==> src/rtl/pulse_scheduler_if.sv <==
// Requester/generator-side signal bundle for pulse_scheduler.
// The scheduler uses the slave modport; whoever drives requests and the generator pulse uses master.
interface pulse_scheduler_if #(
  parameter int NUM_REQ = 4
);
  localparam int GW = $clog2(NUM_REQ);

  logic [NUM_REQ-1:0] req;
  logic [NUM_REQ-1:0] ack;
  logic               err;
  logic               busy;
  logic [GW-1:0]      grant_id;
  logic               gen_start;
  logic               gen_pulse;

  modport master (
    output req,
    output gen_pulse,
    input  ack,
    input  err,
    input  busy,
    input  grant_id,
    input  gen_start
  );

  modport slave (
    input  req,
    input  gen_pulse,
    output ack,
    output err,
    output busy,
    output grant_id,
    output gen_start
  );
endinterface

==> src/rtl/pulse_scheduler.sv <==
// Round-robin arbiter sharing one pulse generator among NUM_REQ requesters;
// it checks the returned pulse width and timeout, then acks the served requester.
module pulse_scheduler #(
  parameter int NUM_REQ     = 4,
  parameter int PULSE_WIDTH = 3,
  parameter int GAP_CYCLES  = 1,
  parameter int TIMEOUT     = 16
) (
  input  logic                  clk,
  input  logic                  reset,
  pulse_scheduler_if.slave      bus
);
  localparam int GW      = $clog2(NUM_REQ);
  localparam int WW      = $clog2(TIMEOUT + 1);
  localparam int CNT_MAX = (GAP_CYCLES > TIMEOUT) ? GAP_CYCLES : TIMEOUT;
  localparam int TW      = $clog2(CNT_MAX + 1);

  typedef enum logic [2:0] {
    IDLE      = 3'd0,
    START     = 3'd1,
    WAIT_HIGH = 3'd2,
    WAIT_LOW  = 3'd3,
    GAP       = 3'd4
  } state_t;

  state_t             state_q, state_d;
  logic [TW-1:0]      timer_q, timer_d;
  logic [WW-1:0]      width_q, width_d;
  logic [GW-1:0]      rr_q, rr_d;
  logic [GW-1:0]      grant_q, grant_d;
  logic [NUM_REQ-1:0] ack_q, ack_d;
  logic               err_q, err_d;
  logic               busy_q, busy_d;
  logic               gen_start_q, gen_start_d;

  logic               found_s;
  logic               hi_found_s;
  logic [GW-1:0]      hi_idx_s;
  logic               lo_found_s;
  logic [GW-1:0]      lo_idx_s;
  logic [GW-1:0]      winner_s;
  logic               done_s;
  logic               bad_s;

  // First set request strictly above the pointer wins; otherwise wrap to the lowest set request.
  always_comb begin
    hi_found_s = 1'b0;
    hi_idx_s   = '0;
    lo_found_s = 1'b0;
    lo_idx_s   = '0;
    for (int j = 0; j < NUM_REQ; j++) begin
      if (bus.req[GW'(j)]) begin
        if (!hi_found_s && (GW'(j) > rr_q)) begin
          hi_found_s = 1'b1;
          hi_idx_s   = GW'(j);
        end else begin
          hi_found_s = hi_found_s;
        end
        if (!lo_found_s) begin
          lo_found_s = 1'b1;
          lo_idx_s   = GW'(j);
        end else begin
          lo_found_s = lo_found_s;
        end
      end else begin
        hi_found_s = hi_found_s;
      end
    end
    found_s  = |bus.req;
    winner_s = hi_found_s ? hi_idx_s : lo_idx_s;
  end

  // Next-state and next-output computation for the service FSM.
  always_comb begin
    state_d     = state_q;
    timer_d     = timer_q;
    width_d     = width_q;
    rr_d        = rr_q;
    grant_d     = grant_q;
    ack_d       = '0;
    err_d       = 1'b0;
    gen_start_d = 1'b0;
    done_s      = 1'b0;
    bad_s       = 1'b0;

    case (state_q)
      IDLE: begin
        if (found_s) begin
          grant_d     = winner_s;
          rr_d        = winner_s;
          gen_start_d = 1'b1;
          state_d     = START;
        end else begin
          state_d = IDLE;
        end
      end
      START: begin
        // gen_pulse is deliberately not sampled here.
        timer_d = '0;
        width_d = '0;
        state_d = WAIT_HIGH;
      end
      WAIT_HIGH: begin
        if (bus.gen_pulse) begin
          timer_d = '0;
          width_d = WW'(1);
          state_d = WAIT_LOW;
        end else if (timer_q == TW'(TIMEOUT - 1)) begin
          done_s = 1'b1;
          bad_s  = 1'b1;
        end else begin
          timer_d = timer_q + TW'(1);
        end
      end
      WAIT_LOW: begin
        if (!bus.gen_pulse) begin
          done_s = 1'b1;
          bad_s  = (width_q != WW'(PULSE_WIDTH));
        end else if (timer_q == TW'(TIMEOUT - 1)) begin
          done_s = 1'b1;
          bad_s  = 1'b1;
        end else begin
          timer_d = timer_q + TW'(1);
          width_d = (width_q == WW'(TIMEOUT)) ? width_q : (width_q + WW'(1));
        end
      end
      GAP: begin
        if (timer_q >= TW'(GAP_CYCLES - 1)) begin
          state_d = IDLE;
        end else begin
          timer_d = timer_q + TW'(1);
        end
      end
      default: begin
        state_d = IDLE;
      end
    endcase

    if (done_s) begin
      ack_d   = NUM_REQ'(1) << grant_q;
      err_d   = bad_s;
      timer_d = '0;
      state_d = (GAP_CYCLES == 0) ? IDLE : GAP;
    end else begin
      err_d = 1'b0;
    end

    busy_d = (state_d != IDLE);
  end

  // State and registered outputs; reset restarts priority at requester 0.
  always_ff @(posedge clk) begin
    if (reset) begin
      state_q     <= IDLE;
      timer_q     <= '0;
      width_q     <= '0;
      rr_q        <= GW'(NUM_REQ - 1);
      grant_q     <= '0;
      ack_q       <= '0;
      err_q       <= 1'b0;
      busy_q      <= 1'b0;
      gen_start_q <= 1'b0;
    end else begin
      state_q     <= state_d;
      timer_q     <= timer_d;
      width_q     <= width_d;
      rr_q        <= rr_d;
      grant_q     <= grant_d;
      ack_q       <= ack_d;
      err_q       <= err_d;
      busy_q      <= busy_d;
      gen_start_q <= gen_start_d;
    end
  end

  assign bus.ack       = ack_q;
  assign bus.err       = err_q;
  assign bus.busy      = busy_q;
  assign bus.grant_id  = grant_q;
  assign bus.gen_start = gen_start_q;
endmodule

==> src/flat_wrapper.sv <==
// flat-port wrapper written by rule: the top's interface ports become plain ports
module pulse_scheduler_flat 
#(
  parameter int NUM_REQ     = 4,
  parameter int PULSE_WIDTH = 3,
  parameter int GAP_CYCLES  = 1,
  parameter int TIMEOUT     = 16
)
  (clk, reset, bus_req, bus_gen_pulse, bus_ack, bus_err, bus_busy, bus_grant_id, bus_gen_start);
  pulse_scheduler_if #(.NUM_REQ(NUM_REQ)) bus_i ();
  input  logic clk;
  input  logic reset;
  input wire logic [$bits(bus_i.req)-1:0] bus_req;
  input wire logic [$bits(bus_i.gen_pulse)-1:0] bus_gen_pulse;
  output wire logic [$bits(bus_i.ack)-1:0] bus_ack;
  output wire logic [$bits(bus_i.err)-1:0] bus_err;
  output wire logic [$bits(bus_i.busy)-1:0] bus_busy;
  output wire logic [$bits(bus_i.grant_id)-1:0] bus_grant_id;
  output wire logic [$bits(bus_i.gen_start)-1:0] bus_gen_start;
  assign bus_i.req = bus_req;
  assign bus_i.gen_pulse = bus_gen_pulse;
  assign bus_ack = bus_i.ack;
  assign bus_err = bus_i.err;
  assign bus_busy = bus_i.busy;
  assign bus_grant_id = bus_i.grant_id;
  assign bus_gen_start = bus_i.gen_start;
  pulse_scheduler #(.NUM_REQ(NUM_REQ), .PULSE_WIDTH(PULSE_WIDTH), .GAP_CYCLES(GAP_CYCLES), .TIMEOUT(TIMEOUT)) u_core (.clk(clk), .reset(reset), .bus(bus_i));
endmodule
==> config.mk <==
export PLATFORM = asap7
export DESIGN_NAME = pulse_scheduler_flat
export DESIGN_NICKNAME = d
export VERILOG_FILES = /design/src/rtl/pulse_scheduler_if.sv /design/src/rtl/pulse_scheduler.sv /design/src/flat_wrapper.sv
export SDC_FILE = /design/constraint.sdc
export NUM_CORES = 1
export LEC_CHECK = 0
export BUFFER_PORTS_ARGS = -buffer_cell BUFx4_ASAP7_75t_R
export CAP_MARGIN = 0
export CORE_ASPECT_RATIO = 0.8
export CORE_MARGIN = 1
export CORE_UTILIZATION = 40
export CORNER = BC
export CTS_CLUSTER_SIZE = 20
export DETAILED_ROUTE_END_ITERATION = 10
export SYNTH_ARGS = -nofsm -noshare
export SYNTH_HDL_FRONTEND = slang
export SYNTH_SLANG_ARGS = --single-unit
==> constraint.sdc <==
# times in ps, capacitances in fF
create_clock -name clk -period 289 [get_ports clk]
set_input_delay 28.9 -clock clk [delete_from_list [all_inputs] [get_ports clk]]
set_output_delay 28.9 -clock clk [all_outputs]
set_load 10 [all_outputs]
# Word level (Yosys, flattened, before mapping)
# Index checks and enable logic that the tools add are counted.
dict set report word_totals {
  ff_bits 24
  latch_bits 0
  mem_bits_rw 0
  rom_bits 0
  inputBits 7
  output_inout_bits 9
  elab_cells 63
  mem_count 0
}
dict set report classes {
  add_sub_neg 2
  multipliers 0
  div 0
  magnitude_cmp 1
  eq_ne 10
  n_shift 1
  mux 28
  n_bitwise 2
  n_reduce_logical 10
}
# operator n
set op_table {}
lappend op_table {{$mux 5} 7}
lappend op_table {{$pmux 5 s3} 2}
lappend op_table {{$mux 1} 12}
lappend op_table {{$pmux 3 s4} 1}
lappend op_table {{$add 5x1->5 const B} 2}
lappend op_table {{$ne 2x2->1 const B} 4}
lappend op_table {{$eq 3x2->1 const B} 2}
lappend op_table {{$mux 3} 2}
lappend op_table {{$reduce_bool 3->1} 2}
lappend op_table {{$reduce_or 2->1} 3}
lappend op_table {{$eq 5x4->1 const B} 1}
lappend op_table {{$eq 5x5->1 const B} 1}
lappend op_table {{$ne 5x2->1 const B} 1}
lappend op_table {{$reduce_and 5->1} 1}
lappend op_table {{$mux 2} 2}
lappend op_table {{$pmux 1 s2} 2}
lappend op_table {{$reduce_and 2->1} 2}
lappend op_table {{$reduce_or 4->1} 1}
lappend op_table {{$shl 1x2->4 const A} 1}
lappend op_table {{$eq 3x1->1 const B} 1}
lappend op_table {{$logic_not 3->1} 1}
lappend op_table {{$gt 1x2->1 const A} 1}
lappend op_table {{$not 1->1} 2}

# Longest topological paths before layout
# Gate-level depths: netlist of the first run.
dict set report logic_depth {
  depth_word 6
  mapped_depth 6
}

# Least setup slack after synthesis of the first run
# No wires, ideal clock.
dict set report synth_timing {
  path_kind {flip-flop to flip-flop}
  startpoint {register u_core.timer_q[2]}
  endpoint {register u_core.timer_q[0]}
  setup_ps 11.6
  t_arrival_ps 154.7
  required_time_ps 277.4
  slack_ps 122.7
  path_stages_with_launch 6
  path_cell_list {DFFHQNx1 OR4x1 OR2x6 MAJx2 OAI21x1 NOR2x1}
}
dict set report synth_via {
  elab_chain_len 5
}
# item line_no
set synth_rtl {}
lappend synth_rtl {{start, declared} pulse_scheduler.sv:27} ;# logic [TW-1:0] timer_q, timer_d;
lappend synth_rtl {{start signal, assigned} pulse_scheduler.sv:165} ;# timer_q <= timer_d;
lappend synth_rtl {{$eq 5x4->1 *} {pulse_scheduler.sv:108, pulse_scheduler.sv:119}}
lappend synth_rtl {{$mux 1} {pulse_scheduler.sv:108, pulse_scheduler.sv:119}}
lappend synth_rtl {{$mux 1, on equally long branches} {pulse_scheduler.sv:116, pulse_scheduler.sv:104}}
lappend synth_rtl {{$pmux 1 s2} pulse_scheduler.sv:86} ;# case (state_q)
lappend synth_rtl {{$reduce_or 2->1 (no source line)} n/a}
# Every way passes the cells marked *; elsewhere a longest branch is shown, timed or not. The select of a mux whose other input is x is not followed.
# A chain may end at the register's enable or synchronous reset.

# Worst setup path after layout of the first run
dict set report layout_timing {
  startpoint {register u_core.state_q[0]}
  endpoint {register u_core.width_q[3]}
}
dict set report layout_via {
  elab_chain_len 3
}
# item line_no
set layout_rtl {}
lappend layout_rtl {{start, declared} pulse_scheduler.sv:26} ;# state_t state_q, state_d;
lappend layout_rtl {{start signal, assigned} pulse_scheduler.sv:164} ;# state_q <= state_d;
lappend layout_rtl {{$eq 3x2->1 or $eq 3x1->1 (tied branches)} pulse_scheduler.sv:86}
lappend layout_rtl {{$ne 2x2->1 (no source line) or $reduce_bool 3->1 (tied branches)} n/a}
lappend layout_rtl {{$reduce_and 5->1 (no source line)} n/a}
lappend layout_rtl {{end signal, assigned} pulse_scheduler.sv:166} ;# width_q <= width_d;
lappend layout_rtl {{end, declared} pulse_scheduler.sv:28} ;# logic [WW-1:0] width_q, width_d;
# Parallel ways exist; a longest one is shown, timed or not.

==> impl_metrics.env, run 1 <==
export IMPL_core_area_um2=38.5
export IMPL_area_delta_synth_final_pct=14.2
export IMPL_clock_latency_ps=35
export IMPL_diodes=0
export IMPL_grt_setup_unrepaired="false"
export IMPL_ant_nets=0
export IMPL_seq_area_frac_synth_pct=37.2
export IMPL_relSlewSlack_pct=80.8
export IMPL_fp_dieArea_um2=71.0
export IMPL_worstPathArrival_ps=221
export IMPL_fp_dieH_um=7.74
export IMPL_postCtsHoldBufs=0
export IMPL_max_stage_delay_ps=63
export IMPL_crit_cells=5
export IMPL_min_path_cells=3
export IMPL_cts_max_level=1
export IMPL_firstDrtPassIters=2
export IMPL_mostFrequentLayoutCells="INVx1, DFFHQNx1, OR3x1, BUFx4, OA21x2"
export IMPL_hpwl_um=207
export IMPL_maxCapViolations=0
export IMPL_port_buffers=12
export IMPL_irDropWorstVdd_uv=4350
export IMPL_grt_use_total_pct=5.01
export IMPL_min_path_type="in2reg"
export IMPL_num_vias=1128
export IMPL_drive_gt1_share_pct=27.0
export IMPL_fin_nets=156
export IMPL_worst_r2r_path_depth=5
export IMPL_setup_tns_ps=0
export IMPL_cts_sinks=21
export IMPL_utilization_pct=48.8
export IMPL_io_pins=16
export IMPL_cts_resized=0
export IMPL_worstMarginPinSlew_ps=61.3
export IMPL_hold_viol=0
export IMPL_finalCritPeriodShare_pct=67.8
export IMPL_num_rows=20
export IMPL_place_gp_congestion=0.471
export IMPL_critPathRequiredTime_ps=314
export IMPL_p_leak_nw=11.4
export IMPL_via_per_inst=6.00
export IMPL_layout_commonest_cell="INVx1"
export IMPL_p_per_area_nw_per_um2=14600
export IMPL_route_detailed_drc=0
export IMPL_crit_chain="NAND2x1 > NAND3x1 > OR5x1 > OA21x2 > OAI21x1"
export IMPL_crit_family="simple AND/OR/NAND/NOR gates"
export IMPL_grt_pass1_wl_um=461
export IMPL_dieWidth_um=9.17
export IMPL_clockBufferDepth=2
export IMPL_cp_max_fo=10
export IMPL_overflow=0
export IMPL_drtIter0Drc=44
export IMPL_cts_root_buffer="BUFx2"
export IMPL_wl_per_cell_um=1.42
export IMPL_maxSlewViolCount=0
export IMPL_status="finished clean"
export IMPL_timing_final_crit_period_ps=196
export IMPL_cts_setup_buffers=0
export IMPL_cts_clk_slew_worst_paths_ps=27
export IMPL_setup_viol=0
export IMPL_cpMaxStageDelayCell="DFFHQNx1"
export IMPL_ys_ff_latch=21
export IMPL_max_clock_freq_mhz=5100
export IMPL_skew_ps=2.53
export IMPL_grt_max_degree=13
export IMPL_drt_total_wl_um=267
export IMPL_syn_area_um2=16.5
export IMPL_syn_area_per_cell_um2=0.119
export IMPL_cp_end_kind="flip-flop"
export IMPL_yosysUniqueCellTypes=26
export IMPL_synthCells=138
export IMPL_numCtsBuffers=3
export IMPL_crit_path_start_kind="flip-flop"
export IMPL_start_util_pct=42.8
export IMPL_synth_warnings=1
export IMPL_critPathKind="reg2reg"
export IMPL_cp_num_buf_inv=0
export IMPL_tritoncts="built"
export IMPL_grt_pass1_vias=1028
[path summary, 6_finish.rpt]
kind	from	slack [ps]	end
worst min-delay path	reset	18	u_core.width_q[0]
worst max-delay path	u_core.state_q[0]	93	u_core.width_q[3]
worst min register to register	u_core.rr_q[1]	37	u_core.rr_q[1]
worst max register to register	u_core.state_q[0]	93	u_core.width_q[3]
[kinds of logic (layout without fill, tap and decap cells)]
family | after synthesis | count (layout) | share of synthesized area [%]
AND/OR/NAND/NOR | 50 | 50 | 28.6
AO/OA/AOI/OAI | 32 | 32 | 21.4
buffers and inverters | 31 | 39 | 9.74
flip-flops | 21 | 21 | 37.2
XOR/XNOR | 2 | 2 | 1.95
adder cells (fa/ha/maj) | 1 | 1 | 0.797
other | 1 | 3 | 0.266
[worst min-delay path: cells and delay by family]
family,cells,cell delay (ps)
buf+inv,1,18
simple gates,1,13
compound gates,1,5
[registers in the layout, summed over array words and instances, names as in the netlist]
name and cells:
u_core.timer_q 5, u_core.width_q 5, u_core.state_q 3, u_core.bus.ack 2, u_core.rr_q 2, u_core.bus.busy 1, u_core.bus.err 1, u_core.bus.gen_start 1
u_core.bus.grant_id 1
[layout make-up]
cell class	count	area (um^2)
sequential	21	6.12
tap	40	1.17
tie	3	0.131
multi-input combinational	85	8.69
timing repair buffer	12	1.22
fill	202	19.7
inverter	23	1.01
clock buffer	4	0.452
[layer usage]
metal	vias up	wire, um	track usage (%)
M3	50	114	8.63
M5	0	6	1.25
M1	479	-	-
M4	6	20	2.15
M7	-	0	0
M2	593	125	12.5
M6	0	0	0
[report_power, final]
| part | leakage, nW | total, mW | switching (mW) | internal [mW] |
|---|---|---|---|---|
| Sequential | 3.39 | 0.129 | 0.00929 | 0.120 |
| Combinational | 7.65 | 0.0722 | 0.0416 | 0.0307 |
| Clock | 0.359 | 0.0728 | 0.0352 | 0.0376 |
| Total | 11.4 | 0.274 | 0.0861 | 0.188 |
[stage by stage]
step	cells	area, um^2	worst slack, ps	power, mW	hold WS [ps]
floorplan	140	16.5	123	0.196	34.2
global placement	184	18.3	102	0.205	35.4
detailed placement	184	18.3	98.5	0.205	36.1
CTS	188	18.8	94.2	0.275	17.3
global route	188	18.8	86.4	0.282	18.0
finish	188	18.8	93.0	0.274	18.2
[cells in the mapped netlist]
library cell | n | area share, %
OR4x1 | 7 | 4.3
BUFx3 | 1 | 0.53
NOR2x1 | 10 | 5.3
OAI21x1 | 8 | 5.7
AND4x1 | 1 | 0.62
NAND2x1 | 4 | 2.1
AOI21x1 | 2 | 1.4
AO221x1 | 1 | 0.89
MAJx2 | 1 | 0.80
DFFHQNx1 | 21 | 37
BUFx2 | 7 | 3.1
OA211x2 | 3 | 2.1
TIELOx1 | 1 | 0.27
AND2x2 | 2 | 1.1
AND3x1 | 6 | 3.2
OA31x2 | 1 | 1.3
INVx1 | 23 | 6.1
XNOR2x2 | 2 | 1.9
OR5x1 | 1 | 0.71
OA21x2 | 11 | 6.8
OR2x2 | 3 | 1.6
OR2x6 | 1 | 1.1
NAND3x1 | 1 | 0.97
AND5x1 | 1 | 0.71
OR3x1 | 13 | 6.9
AO21x1 | 6 | 3.2
Power figures use the tool's default switching activity.
==> run 2, diff against run 1 <==
- ABC_AREA: unset -> 1
- clock period: 289 -> 170 ps (I/O delays scaled with it)
==> run 2 against run 1 <==
  * Worst hold slack worse by 13 ps
  * Sequential share of layout area down 4.1 points
  * Highest routed layer unchanged
  * Worst setup slack lost 85 ps
  * Die area rose by 6.7%
  * Critical path depth rose by 2
  * Clock power increased by 73%
==> impl_metrics.env, run 2 <==
export IMPL_status="finished clean"
export IMPL_pre_cts_ws_ps=6.02
export IMPL_hold_viol=0
export IMPL_diodes=0
export IMPL_area_delta_synth_final_pct=20.3
export IMPL_cts_root_buffer="BUFx2"
export IMPL_max_clock_freq_mhz=6170
export IMPL_maxSlewViolCount=0
export IMPL_timing_final_crit_period_ps=162
export IMPL_utilization_pct=51.0
export IMPL_worstPathArrival_ps=188
export IMPL_drt_total_wl_um=290
export IMPL_setup_slack_ps=7.92
export IMPL_fp_dieArea_um2=75.7
export IMPL_finalCritPeriodShare_pct=95.3
export IMPL_drive_gt1_share_pct=28.9
export IMPL_num_vias=1150
export IMPL_synth_warnings=1
export IMPL_syn_area_per_cell_um2=0.120
export IMPL_largest_registers="u_core.timer_q (5), u_core.width_q (5), u_core.state_q (3)"
export IMPL_grt_pass1_wl_um=499
export IMPL_grt_pass1_vias=1152
export IMPL_synth_flop_cell="DFFHQNx1"
export IMPL_irDropWorstVdd_uv=7840
export IMPL_port_buffers=12
export IMPL_via_per_inst=5.35
export IMPL_wl_per_cell_um=1.35
export IMPL_yosysUniqueCellTypes=22
export IMPL_grt_setup_unrepaired="false"
export IMPL_critPathRequiredTime_ps=196
export IMPL_firstDrtPassIters=4
export IMPL_dieWidth_um=9.48
export IMPL_syn_area_um2=17.9
export IMPL_cts_sinks=21
export IMPL_core_area_um2=42.3
export IMPL_p_per_area_nw_per_um2=23200
export IMPL_async_reset_ff_share_pct=0
export IMPL_seqCellArea_um2=6.15
export IMPL_clockBufferDepth=2
export IMPL_fin_nets=181
export IMPL_start_util_pct=42.4
export IMPL_seq_area_frac_synth_pct=34.2
export IMPL_grt_max_degree=13
export IMPL_relSlewSlack_pct=87.9
export IMPL_num_rows=21
export IMPL_min_path_type="in2reg"
export IMPL_clock_latency_ps=36
export IMPL_synthTopCellsByCount="INVx1, DFFHQNx1, NAND2x1"
export IMPL_yosysTopAreaCellShare_pct=34.2
export IMPL_hpwl_um=233
export IMPL_mostFrequentLayoutCells="INVx1, NAND2x1, DFFHQNx1, NOR2x1, AOI21x1"
export IMPL_placed_cells=209
export IMPL_layout_commonest_cell="INVx1"
export IMPL_overflow=0
export IMPL_crit_path_start_kind="flip-flop"
export IMPL_grt_use_total_pct=5.06
export IMPL_drtIter0Drc=8
export IMPL_multi_input_area_um2=10.2
export IMPL_cts_max_level=1
export IMPL_cp_max_fo=5
export IMPL_io_pins=16
export IMPL_synthCells=149
export IMPL_cp_end_kind="flip-flop"
export IMPL_nFillCells=222
export IMPL_ys_ff_latch=21
export IMPL_cts_clk_slew_worst_paths_ps=29
export IMPL_place_gp_congestion=0.520
export IMPL_ant_nets=0
export IMPL_critPathKind="reg2reg"
export IMPL_tritoncts="built"
export IMPL_maxCapViolations=0
export IMPL_numCtsBuffers=3
export IMPL_fp_dieH_um=7.99
export IMPL_setup_viol=0
export IMPL_synth_most_common_cell="INVx1"
export IMPL_stdcell_count=215
export IMPL_p_leak_nw=13.3
export IMPL_yosysTopAreaCell="DFFHQNx1"
export IMPL_synthTopCellsByArea="DFFHQNx1, NAND2x1, AOI21x1"
export IMPL_skew_ps=3.01
export IMPL_route_detailed_drc=0
export IMPL_worstMarginPinSlew_ps=38.8
==> run 2: final cells by class <==
cell class	count	share of cell area, %
tap	42	5.68
multi-input combinational	96	47.5
clock buffer	4	2.10
inverter	26	5.48
tie	3	0.609
sequential	21	28.5
timing repair buffer	23	10.1
==> run 2: what timing repair did <==
item | 4_1_cts | 5_1_grt
hold endpoints to repair | 7 | 0
resized for setup | 0 | 3
hold buffers | 1 | 0
setup buffers | 0 | 1
endpoints found under the setup margin | 0 | 8
==> run 2: metrics by stage <==
step | power (mW) | setup TNS, ps | hold WS, ps | instance area, um^2
after floorplan | 0.345 | -0.522 | 29.0 | 18.0
after global placement | 0.379 | 0 | 36.4 | 20.8
after detailed placement | 0.380 | 0 | 36.5 | 20.8
after CTS | 0.502 | 0 | 5.45 | 21.4
after global routing | 0.515 | 0 | 5.20 | 21.6
final | 0.501 | 0 | 5.62 | 21.6
==> run 2: worst max-delay path, stage by stage (launching register included) <==
cell,delay (ps)
DFFHQNx2,54
NAND2x1,17
NAND2x1,15
AOI21x1,19
NAND2x2,11
NOR2x2,15
NAND2x1,10
AOI21x1,9
==> run 2: logic make-up after synthesis <==
kind of cell	share of synthesized area (%)
AO/OA/AOI/OAI	24.6
flip-flops	34.2
other	0.244
AND/OR/NAND/NOR	32.1
buffers and inverters	8.87
==> run 2: metal layers <==
metal  vias up  share of wire [%]  global-route usage (%)  routed length, um
M1         510                  -                       -                  -
M2         599                 44                    11.8                127
M3          35                 46                    9.71                133
M4           6                8.6                    2.41                 25
M5           0                1.4                   0.880                  4
M6           0                  0                       0                  0
M7           -                  0                       0                  0
==> run 2: power breakdown <==
part	leakage [nW]	internal [mW]	switching, mW	total (mW)
sequential	3.47	0.205	0.0113	0.216
combinational	9.46	0.0551	0.103	0.158
clock	0.359	0.0639	0.0624	0.126
total	13.3	0.324	0.177	0.501
==> run 2: final timing paths <==
| path | cells past startpoint | slack [ps] | end | start |
|---|---|---|---|---|
| worst max-delay path | 7 | 8 | u_core.width_q[4] | u_core.state_q[1] |
| worst min-delay path | 3 | 6 | u_core.rr_q[0] | bus_req[0] |
| worst max register to register | 7 | 8 | u_core.width_q[4] | u_core.state_q[1] |
| worst min register to register | 1 | 38 | u_core.rr_q[1] | u_core.rr_q[1] |
==> run 3, diff against run 2 <==
==> constraint.sdc (replaced) <==
# times in ps, capacitances in fF
create_clock -name clk -period 170 [get_ports clk]
set_input_delay 8.5 -clock clk [delete_from_list [all_inputs] [get_ports clk]]
set_output_delay 8.5 -clock clk [all_outputs]
set_load 10 [all_outputs]
==> run 3 against run 2 <==
  * Worst setup slack got worse by 0.98 ps
  * Sequential share of layout area down 0.19 points
  * Clock skew hardly changed
  * Highest routed layer unchanged
==> impl_metrics.env, run 3 (synthesized netlist as in run 2, its figures left out) <==
export IMPL_relSlewSlack_pct=87.9
export IMPL_worstMarginPinSlew_ps=38.7
export IMPL_largest_registers="u_core.timer_q (5), u_core.width_q (5), u_core.state_q (3)"
export IMPL_crit_path_start_kind="flip-flop"
export IMPL_hp_start="bus_req[1]"
export IMPL_maxCapViolations=0
export IMPL_min_path_cells=4
export IMPL_cts_root_buffer="BUFx2"
export IMPL_area_delta_synth_final_pct=21.2
export IMPL_finish_instance_area_um2=21.7
export IMPL_finalCritPeriodShare_pct=95.9
export IMPL_ant_nets=0
export IMPL_mostFrequentLayoutCells="INVx1, NAND2x1, DFFHQNx1, NOR2x1, AOI21x1"
export IMPL_top_usage_layer="M2"
export IMPL_overflow=0
export IMPL_num_rows=21
export IMPL_r2r_slack_ps=7
export IMPL_critPathKind="reg2reg"
export IMPL_via_per_inst=5.38
export IMPL_p_leak_nw=13.4
export IMPL_grtUsagem4_pct=2.41
export IMPL_grt_pass1_wl_um=507
export IMPL_fp_dieArea_um2=75.7
export IMPL_fp_dieH_um=7.99
export IMPL_start_util_pct=42.4
export IMPL_skew_ps=3.03
export IMPL_num_vias=1167
export IMPL_max_clock_freq_mhz=6130
export IMPL_numCtsBuffers=3
export IMPL_drtIter0Drc=5
export IMPL_clockBufferDepth=2
export IMPL_p_per_area_nw_per_um2=23100
export IMPL_layout_commonest_cell="INVx1"
export IMPL_placed_cells=209
export IMPL_startpoint="u_core.state_q[1]"
export IMPL_r2r_start="u_core.state_q[1]"
export IMPL_m3_usage_pct=10.1
export IMPL_grtUsagem2_pct=11.9
export IMPL_cp_end_kind="flip-flop"
export IMPL_wl_m3_um=139
export IMPL_fin_nets=183
export IMPL_firstDrtPassIters=4
export IMPL_core_area_um2=42.3
export IMPL_dieWidth_um=9.48
export IMPL_tritoncts="built"
export IMPL_grt_max_degree=13
export IMPL_cp_max_fo=5
export IMPL_route_detailed_drc=0
export IMPL_status="finished clean"
export IMPL_clock_latency_ps=36
export IMPL_grt_pass1_vias=1166
export IMPL_maxSlewViolCount=0
export IMPL_hpwl_um=233
export IMPL_diodes=0
export IMPL_cts_max_level=1
export IMPL_reg2reg_to="u_core.width_q[4]"
export IMPL_hold_viol=0
export IMPL_worstPathArrival_ps=188
export IMPL_setup_viol=0
export IMPL_place_gp_congestion=0.520
export IMPL_port_buffers=12
export IMPL_min_path_type="in2reg"
export IMPL_cts_clk_slew_worst_paths_ps=30
export IMPL_wl_per_cell_um=1.37
export IMPL_wl_m2_um=131
export IMPL_hold_path_endpoint="u_core.rr_q[0]"
export IMPL_timing_final_crit_period_ps=163
export IMPL_critPathRequiredTime_ps=195
export IMPL_cts_sinks=21
export IMPL_wl_m4_um=23
export IMPL_stdcell_count=217
export IMPL_irDropWorstVdd_uv=7850
export IMPL_io_pins=16
export IMPL_postPlaceCellArea_um2=20.8
export IMPL_worst_r2r_path_depth=7
export IMPL_drive_gt1_share_pct=29.7
export IMPL_whs_ps=4.54
export IMPL_grt_use_total_pct=5.17
export IMPL_drt_total_wl_um=297
export IMPL_grt_setup_unrepaired="false"
[run 3: per-stage QoR]
step | TNS, ps | power [mW] | util (%) | setup WS, ps
global route | 0 | 0.516 | 51.4 | 0.139
finish | 0 | 0.502 | 51.4 | 6.94
floorplan | -0.522 | 0.345 | - | -0.261
global placement | 0 | 0.379 | 49.3 | 6.70
CTS | 0 | 0.503 | 50.9 | 1.20
detailed placement | 0 | 0.380 | 49.3 | 6.02
[run 3: worst max-delay path, cell delays in order, from the launching register on]
cell and delay, ps:
DFFHQNx2 54, NAND2x1 17, NAND2x1 15, AOI21x1 19
NAND2x2 11, NOR2x2 15, NAND2x1 10, AOI21x1 9
[run 3: layer usage]
metal | vias up | share of wire [%]
M3 | 32 | 47
M4 | 6 | 7.7
M1 | 514 | -
M6 | 0 | 0
M5 | 0 | 1.3
M2 | 615 | 44
M7 | - | 0
[run 3: repair_timing]
item,CTS,global route
hold buffers,3,0
gates resized for setup,0,3
setup buffers,0,1
hold endpoints to repair,8,0
setup endpoints to repair,0,8
[run 3: how the worst max path moves through the flow]
stage	end	slack, ps	depth (start not counted)
3_5_place_dp	u_core.timer_q[1]	6	7
5_1_grt	u_core.width_q[0]	0.1	7
6_report	u_core.width_q[4]	7	7
2_1_floorplan	u_core.timer_q[0]	-0.3	7
4_1_cts	u_core.timer_q[3]	1	6
3_3_place_gp	u_core.timer_q[0]	7	7
[run 3: cell type report]
class	instances	area, um^2
fill	221	20.5
tap	42	1.22
multi-input combinational	96	10.2
tie	3	0.131
inverter	26	1.18
sequential	21	6.15
timing repair buffer	25	2.32
clock buffer	4	0.452
[run 3: power by group]
| group | internal (mW) | switching [mW] |
|---|---|---|
| Clock | 0.0640 | 0.0627 |
| Sequential | 0.205 | 0.0113 |
| Combinational | 0.0559 | 0.103 |
| Total | 0.325 | 0.177 |
